[src/rtl/unidad_busqueda_pkg.sv]
// Processor-wide definitions shared by the fetch stage and its next-PC logic.
package unidad_busqueda_pkg;

  localparam int unsigned ROM_DEPTH_DEF = 32;
  localparam int unsigned INSTR_W       = 32;
  localparam int unsigned OPC_W         = 6;

  localparam logic [OPC_W-1:0]   OPC_JUMP = 6'b111110;
  localparam logic [OPC_W-1:0]   OPC_LW   = 6'b100011;
  localparam logic [OPC_W-1:0]   OPC_SW   = 6'b101011;
  localparam logic [INSTR_W-1:0] NOP_WORD = 32'h0000_0000;

  typedef enum logic {
    ARRANQUE = 1'b0,
    CORRE    = 1'b1
  } estado_t;

  // How the PC moves this cycle.
  typedef enum logic [1:0] {
    K_SEQ   = 2'd0,
    K_JUMP  = 2'd1,
    K_HOLD  = 2'd2,
    K_REDIR = 2'd3
  } kind_t;

endpackage

[src/rtl/unidad_busqueda_calc_siguiente_pc.sv]
// Combinational next-PC selection: redirect > stall > local jump > sequential.
module calc_siguiente_pc
  import unidad_busqueda_pkg::*;
#(
  parameter int unsigned ROM_DEPTH = ROM_DEPTH_DEF,
  parameter int unsigned PC_W      = 32
) (
  input  logic [PC_W-1:0]    pc,
  input  logic [INSTR_W-1:0] instru,
  input  logic               stall,
  input  logic               redirect,
  input  logic [PC_W-1:0]    redirect_target,
  output logic [PC_W-1:0]    pc_next,
  output kind_t              kind
);

  localparam logic [PC_W-1:0] MASK = PC_W'(ROM_DEPTH - 1);

  logic [PC_W-1:0] w_pc_plus1;
  logic [PC_W-1:0] w_imm_sext;
  logic            w_is_jump;
  logic            w_unused_bits;

  assign w_pc_plus1    = pc + PC_W'(1);
  assign w_imm_sext    = {{(PC_W-16){instru[15]}}, instru[15:0]};
  assign w_is_jump     = (instru[31:26] == OPC_JUMP);
  assign w_unused_bits = ^instru[25:16];

  // Priority mux; every result is folded into the ROM address range.
  always_comb begin
    pc_next = pc;
    kind    = K_SEQ;
    if (redirect) begin
      pc_next = redirect_target & MASK;
      kind    = K_REDIR;
    end else if (stall) begin
      pc_next = pc;
      kind    = K_HOLD;
    end else if (w_is_jump) begin
      pc_next = (w_pc_plus1 + w_imm_sext) & MASK;
      kind    = K_JUMP;
    end else begin
      pc_next = w_pc_plus1 & MASK;
      kind    = K_SEQ;
    end
  end

endmodule

[src/rtl/unidad_busqueda.sv]
// Instruction-fetch stage: PC register, IF/ID pipeline register, fetch counter.
module unidad_busqueda
  import unidad_busqueda_pkg::*;
#(
  parameter int unsigned ROM_DEPTH = ROM_DEPTH_DEF,
  parameter int unsigned PC_W      = 32
) (
  input  logic               clk,
  input  logic               reset,
  input  logic [INSTR_W-1:0] instru,
  output logic [PC_W-1:0]    direinstru,
  input  logic               stall,
  input  logic               redirect,
  input  logic [PC_W-1:0]    redirect_target,
  output logic [INSTR_W-1:0] if_id_instr,
  output logic [PC_W-1:0]    if_id_pc,
  output logic [PC_W-1:0]    if_id_pc_plus1,
  output logic               if_id_valid,
  output logic [31:0]        fetch_count
);

  localparam logic [PC_W-1:0] MASK = PC_W'(ROM_DEPTH - 1);

  estado_t             r_state, w_state_next;
  logic [PC_W-1:0]     r_pc, w_pc_next;
  logic [INSTR_W-1:0]  w_instr_next;
  logic [PC_W-1:0]     w_ifpc_next, w_plus1_next;
  logic                w_valid_next;
  logic [31:0]         w_count_next;
  logic [PC_W-1:0]     w_pc_calc;
  kind_t               w_kind;
  logic                w_running;

  // Stall/redirect are only honoured once running; the first edge is a plain fetch of 0.
  assign w_running = (r_state == CORRE);

  calc_siguiente_pc #(
    .ROM_DEPTH (ROM_DEPTH),
    .PC_W      (PC_W)
  ) u_calc (
    .pc              (r_pc),
    .instru          (instru),
    .stall           (stall & w_running),
    .redirect        (redirect & w_running),
    .redirect_target (redirect_target),
    .pc_next         (w_pc_calc),
    .kind            (w_kind)
  );

  // ROM address held at 0 during reset so the ROM sees a stable address.
  assign direinstru = reset ? '0 : r_pc;

  // Next-state and IF/ID update selection.
  always_comb begin
    w_state_next = r_state;
    w_pc_next    = r_pc;
    w_instr_next = if_id_instr;
    w_ifpc_next  = if_id_pc;
    w_plus1_next = if_id_pc_plus1;
    w_valid_next = if_id_valid;
    w_count_next = fetch_count;

    unique case (r_state)
      ARRANQUE: w_state_next = CORRE;
      CORRE:    w_state_next = CORRE;
      default:  w_state_next = ARRANQUE;
    endcase

    unique case (w_kind)
      K_REDIR: begin
        w_pc_next    = w_pc_calc;
        w_instr_next = NOP_WORD;
        w_ifpc_next  = '0;
        w_plus1_next = PC_W'(1);
        w_valid_next = 1'b0;
      end
      K_HOLD: begin
        w_pc_next = r_pc;
      end
      default: begin
        w_pc_next    = w_pc_calc;
        w_instr_next = instru;
        w_ifpc_next  = r_pc;
        w_plus1_next = (r_pc + PC_W'(1)) & MASK;
        w_valid_next = 1'b1;
        w_count_next = fetch_count + 32'd1;
      end
    endcase
  end

  // State, PC and IF/ID registers with synchronous reset.
  always_ff @(posedge clk) begin
    if (reset) begin
      r_state        <= ARRANQUE;
      r_pc           <= '0;
      if_id_instr    <= NOP_WORD;
      if_id_pc       <= '0;
      if_id_pc_plus1 <= PC_W'(1);
      if_id_valid    <= 1'b0;
      fetch_count    <= 32'd0;
    end else begin
      r_state        <= w_state_next;
      r_pc           <= w_pc_next;
      if_id_instr    <= w_instr_next;
      if_id_pc       <= w_ifpc_next;
      if_id_pc_plus1 <= w_plus1_next;
      if_id_valid    <= w_valid_next;
      fetch_count    <= w_count_next;
    end
  end

endmodule

[config.mk]
export PLATFORM = ihp-sg13g2
export DESIGN_NAME = unidad_busqueda
export DESIGN_NICKNAME = d
export VERILOG_FILES = /design/src/rtl/unidad_busqueda_pkg.sv /design/src/rtl/unidad_busqueda_calc_siguiente_pc.sv /design/src/rtl/unidad_busqueda.sv
export SDC_FILE = /design/constraint.sdc
export NUM_CORES = 1
export LEC_CHECK = 0
export ABC_CLOCK_PERIOD_IN_PS = 4300
export BUFFER_PORTS_ARGS = -buffer_cell sg13g2_buf_2
export CORE_UTILIZATION = 47
export DETAILED_ROUTE_END_ITERATION = 7
export PLACE_DENSITY_LB_ADDON = 0.1
export RECOVER_POWER = 25
export SETUP_SLACK_MARGIN = 0.05
export SLEW_MARGIN = 20
export SYNTH_ARGS = -nofsm -noshare
export SYNTH_HDL_FRONTEND = slang
export SYNTH_SLANG_ARGS = --single-unit
export TNS_END_PERCENT = 1
[constraint.sdc]
create_clock -name clk -period 4.3 [get_ports clk]
set_input_delay 1.075 -clock clk [delete_from_list [all_inputs] [get_ports clk]]
set_output_delay 1.075 -clock clk [all_outputs]
set_load 0.02 [all_outputs]
==> results of run 1 <==
layout by cell type, fill, tap and decap left out, drive strengths merged, types with 15 or more instances in the layout:
| master | netlist | routed |
|---|---|---|
| nand2 | 19 | 19 |
| tielo | 1 | 81 |
| xor2 | 20 | 20 |
| nand3 | 15 | 15 |
| tiehi | 1 | 81 |
| dfrbpq | 81 | 81 |
| nor2 | 86 | 86 |
| buf | 107 | 166 |
| a22oi | 45 | 45 |
| inv | 11 | 26 |
report_power, final:
part | switching, mW | internal, mW
combinational | 0.106 | 0.0451
clock | 0.202 | 0.291
sequential | 0.0117 | 1.05
layout make-up:
class                           count  area (um^2)
Clock buffer                       17          392
Fill cell                         912         6110
Multi-Input combinational cell    281         2780
Timing Repair Buffer              149         1240
Sequential cell                    81         3970
Clock inverter                     15         81.6
Inverter                           11         59.9
Tie cell                          162         1180
worst register-to-register path, delay by kind of cell, from the launching register on:
family / cells / stage delay [ns]
flops: 1 / 0.21
simple gates: 4 / 1.08
mux: 1 / 0.14
compound gates: 1 / 0.09
kinds of logic (layout without fill, tap and decap cells):
logic type / after synthesis / in the layout / share of synthesized area
buffers and inverters: 118 / 192 / 0.111
and+or+nand+nor: 176 / 176 / 0.196
AOI/OAI and AO/OA: 66 / 66 / 0.0900
DFF: 81 / 81 / 0.522
xor gates and xnor gates: 34 / 34 / 0.0649
other: 2 / 162 / 0.00191
muxes: 5 / 5 / 0.0146
sequential cells by signal (all words and copies together) (netlist names):
| signal | cells |
|---|---|
| r_pc | 5 |
| fetch_count | 32 |
| r_state | 1 |
| if_id_pc | 5 |
| if_id_valid | 1 |
| if_id_pc_plus1 | 5 |
| if_id_instr | 32 |
layer usage:
layer   vias up  track usage
Metal1     1892            -
Metal2     1482        0.219
Metal3       60        0.126
Metal4        2            0
Metal5        -            0
stage by stage:
step / instance area, um^2 / std cells / power, mW / util
floorplan: 8770 / 642 / 1.18 / -
global placement: 9280 / 684 / 1.22 / 0.587
detailed placement: 9280 / 684 / 1.22 / 0.587
CTS: 9750 / 716 / 1.72 / 0.617
global route: 9700 / 716 / 1.77 / 0.614
finish: 9700 / 716 / 1.70 / 0.614
final timing paths:
kind,startpoint,endpoint,slack (ns),cells after the start
worst max-delay path,reset,direinstru[0],1.68,4
worst min-delay path,if_id_instr[4],if_id_instr[4],0.31,2
worst max register to register,r_state,fetch_count[29],2.67,6
worst min register to register,if_id_instr[4],if_id_instr[4],0.31,2
==> key figures, run 1 <==
Hold path
  • Hold Path Class: reg2reg

Global route
  • Total gr overflow: 0
  • Largest net degree at the start of global routing: 17
  • Initial antenna violation count: 0
  • Global-route wire length before repair: 24600 um
  • Overall Global Routing Usage: 0.0835
  • Vias in the first global route: approximately 3600

Detailed routing
  • DR WL Metal3: 6690 um
  • Drt wl/cell: 22.7 um
  • Vias per cell: 4.80
  • DR top layer: Metal5
  • Metal2 WL: 9210 um
  • Aggregate routed wire length: ~16000 um
  • Via count: 3436
  • Iter 0 DRT Violations: 210
  • Routed Antenna Nets: 0
  • Routed Metal4 length: 359 um
  • 1st-pass router iterations: 4
  • DRC viols: 0

Timing
  • Min cycle time layout: 2.62 ns
  • Fin. Hold Viols: 0
  • WHS: 0.311 ns
  • Final setup violation count: 0
  • Worst Max-Slew Pin Slew: ~0.45 ns
  • Tcrit/Tclk final: 0.610
  • Max Clock Skew: 0.00364 ns
  • Min setup slack post-route: 1.68 ns
  • Setup total negative slack: 0 ns
  • RSZ-0062 raised after global routing: false
  • Slew margin rel.: 0.821
  • Final slew viol count: 0
  • Fmax achieved: ~380 MHz
  • Max-fanout violation count: 1

Floorplan
  • Die Width: 162 um
  • Rows: 33
  • I/O pins: 229
  • Die Span Y: 162 um
  • Initial Util: 0.481
  • Core Region: 15800 um^2
  • Die area: 26300 um^2
  • Tap cells: 0

Pwr
  • Peak VDD IR: 5000 uV
  • Leakage: between 400 and 500 nW
  • Power per Cell Area: 176 nW/um^2

Synthesis
  • Synth top area share: 0.522
  • Main area contributors after synthesis: dfrbpq_1 (52%), buf_1 (9.8%), nor2_1 (8.2%)
  • Netlist Area Pre-Place: 7600 um^2
  • Syn avg cell area: 15.8 um^2
  • Cell with the most instances after synthesis: buf_1
  • Syn. warnings: 1
  • Cell taking the most area after synthesis: dfrbpq_1
  • Most used DFF post-synth: dfrbpq_1
  • Yosys reg bits: 81
  • Post-Syn Instances: roughly 480
  • Register area share after synthesis: 0.522
  • Most instantiated cells after synthesis: buf_1 (103), nor2_1 (86), dfrbpq_1 (81)
  • Unique masters post-synth: 28

Critical path
  • CP most frequent cell: buf_1
  • CP startpoint kind: input port
  • WS Path Type: in2out
  • Worst endpoint required time: ~3.2 ns
  • Critical Path Fanout Max: 7
  • Worst setup EP type: output pin
  • Slowest CP cell: buf_1
  • Crit path buf inv count: 3
  • Worst path cell trace: buf_1 -> buf_1 -> nor2b_1 -> buf_2
  • Top Family by Delay on Critical Path: buffers and inverters
  • Critical path data arrival time: 1.55 ns
  • Max stage delay on crit path: 0.18 ns

Final layout
  • Number of inserted diodes: 0
  • Area grow syn2layout: 27.5%
  • Nets@finish: between 700 and 800
  • Share of cells above drive strength 1: 0.149

Clocking
  • Worst skew pair latency: 0.33 ns
  • CTS tree: done
  • Clock transition at path regs: about 0.030 ns
  • PostCTS Resize Cnt: 0
  • Worst-case clock buffer depth: 2
  • Setup Buffers After CTS: 0
  • CTS Buf Count: 17
  • Htree depth: 4
  • Post-CTS Hold Buffers: 0
  • CTS root buffer: buf_4
  • CTS Sinks: a little over 80

Run
  • Max-capacitance violation count: 0

Run status
  • Failing checks: fanout limit
  • Status: complete, but fails checks

Placement
  • Dpl ws: 1.62 ns
  • RD Place Congestion: approximately 0.57
  • Number of I/O port buffers: 120
  • HPWL Detailed: 13500 um
Power figures use the tool's default switching activity.
==> run 2: changes to the inputs <==
- ABC_CLOCK_PERIOD_IN_PS: 4300 -> 2150
- CORE_UTILIZATION: 47 -> 43
- clock period: 4.3 -> 2.15 ns (I/O delays scaled with it)
==> key figures, run 2 (same netlist as run 1, synthesis figures left out) <==
Floorplan
  • Tap cells: 0 (unchanged)
  • Die Span Y: 168 um (+3.6%)
  • I/O pins: 229 (unchanged)
  • Core Region: 17000 um^2 (+7.7%)
  • Die Width: 168 um (+3.6%)
  • Die area: 28200 um^2 (+7.3%)
  • Initial Util: 0.447 (-0.0344)
  • Rows: 34 (+3.0%)

Hold path
  • Hold Path Depth: 2 (unchanged)
  • Hold Path Class: reg2reg
  • Hold Crit Start: if_id_instr[4]
  • Hold endpoint: if_id_instr[4]

Pwr
  • Power per Cell Area: 351 nW/um^2 (+100%)
  • Leakage: 491 nW (+19%)
  • Power, Total: 3.42 mW (+100%)
  • Peak VDD IR: 5850 uV (+17%)

Timing
  • Max Clock Skew: 0.00417 ns (+0.000528 ns)
  • Slew margin rel.: 0.878 (+0.0571)
  • Max-fanout violation count: 1 (unchanged)
  • Min cycle time layout: 1.60 ns
  • Fin. Hold Viols: 0 (unchanged)
  • Fmax achieved: around 630 MHz
  • Tcrit/Tclk final: 0.744
  • Worst Max-Slew Pin Slew: 0.307 ns (-0.143 ns)
  • Final slew viol count: 0 (unchanged)
  • Final setup violation count: 0 (unchanged)
  • Setup total negative slack: 0 ns (unchanged)
  • RSZ-0062 raised after global routing: false

Detailed routing
  • Vias per cell: 4.71 (-1.8%)
  • Drt wl/cell: 23.0 um (+1.4%)
  • 1st-pass router iterations: 4 (unchanged)
  • Aggregate routed wire length: 16600 um (+2.0%)
  • Routed Antenna Nets: 0 (unchanged)
  • Iter 0 DRT Violations: 155 (-26%)
  • DRC viols: 0 (unchanged)
  • Via count: 3393 (-1.3%)

Final layout
  • Nets@finish: 775 (+0.52%)
  • Share of cells above drive strength 1: 0.158 (+0.00889)
  • Largest regs: fetch_count (32), if_id_instr (32)
  • Most common cell after layout, fill and taps aside: buf_2
  • Number of inserted diodes: 0 (unchanged)
  • Commonest non-fill, non-tap cells in the layout: buf_2 (96), nor2_1 (86), tielo (81), dfrbpq_1 (81), tiehi (81)
  • Area grow syn2layout: 28.1%
  • Fillers: 979 (+7.3%)

Clocking
  • Clock transition at path regs: 0.03 ns (about the same)
  • Post-CTS Hold Buffers: 0 (unchanged)
  • Worst-case clock buffer depth: 2 (unchanged)
  • CTS tree: done
  • CTS Sinks: 81 (unchanged)
  • CTS Buf Count: 17 (unchanged)
  • Worst skew pair latency: 0.33 ns (about the same)
  • Setup Buffers After CTS: 0 (unchanged)
  • PostCTS Resize Cnt: 0 (unchanged)
  • CTS root buffer: buf_4
  • Htree depth: 4 (unchanged)

Global route
  • Total gr overflow: 0 (unchanged)
  • Vias in the first global route: 3533 (-2.2%)
  • Largest net degree at the start of global routing: 17 (unchanged)
  • Global-route wire length before repair: 24700 um (+0.29%)
  • Initial antenna violation count: 0 (unchanged)
  • Overall Global Routing Usage: 0.0783 (-0.00513)

Placement
  • RD Place Congestion: 0.569 (-0.11%)
  • HPWL Detailed: 13600 um (+0.81%)
  • Number of I/O port buffers: 120 (unchanged)

Critical path
  • WS Path Type: in2out
  • Worst reg2reg path depth: 7 (+1)
  • Reg2reg setup slack: 0.63 ns (-2.04 ns)
  • Reg-to-reg critical path startpoint: r_pc[0]
  • CP startpoint kind: input port
  • Worst endpoint required time: 1.61 ns (-1.61 ns)
  • Critical Path Fanout Max: 8 (+1)
  • Critical path data arrival time: 1.06 ns (-0.49 ns)
  • Worst setup EP type: output pin
  • Worst flop-to-flop path endpoint: r_pc[4]

Run status
  • Failing checks: fanout limit
  • Status: complete, but fails checks

Run
  • Max-capacitance violation count: 0 (unchanged)
==> run 2: changes by cell type in the layout (fill, tap and decap cells not counted), sizes merged <==
cell / before / now
buf: 166 / 170
==> run 2: how the worst max path moves through the flow <==
stage | to | start | cells past startpoint
floorplan | fetch_count[31] | redirect | 9
global placement | fetch_count[31] | redirect | 7
detailed placement | if_id_instr[19] | redirect | 8
CTS | fetch_count[29] | redirect | 7
global route | if_id_instr[19] | stall | 8
finish | direinstru[0] | reset | 4
==> run 2: area by class of cell <==
type,instances,area [um^2],area share
multi-input combinational,281,2780,0.285
clock buffer,17,392,0.0402
sequential,81,3970,0.407
timing repair buffer,153,1280,0.132
tie,162,1180,0.121
clock inverter,15,81.6,0.00838
inverter,11,59.9,0.00615
==> run 2: critical path: stages <==
cell and delay [ns]:
buf_1 0.11, buf_1 0.17, nor2b_1 0.11, buf_2 0.13
==> run 2: power by group <==
group / internal, mW / switching [mW]
clock: 0.582 / 0.415
sequential: 2.10 / 0.0239
combinational: 0.0924 / 0.212
total: 2.77 / 0.651
==> run 2: stage by stage <==
step,std cells,area (um^2),hold slack [ns],setup slack [ns],util
6_report,720,9740,0.319,0.551,0.572
3_3_place_gp,688,9310,0.297,0.204,0.547
4_1_cts,720,9790,0.322,0.554,0.575
2_1_floorplan,642,8770,0.312,0.484,-
5_1_grt,720,9740,0.335,0.442,0.572
3_5_place_dp,688,9310,0.312,0.210,0.547
==> run 2: metal layers <==
metal   global-route usage  vias up  share of wire  wire (um)
Metal5                   0        -        0.00078         13
Metal4            0.000969        3          0.013        222
Metal3               0.114       46           0.41       6840
Metal2               0.209     1448           0.57       9510
Metal1                   -     1896              -          -
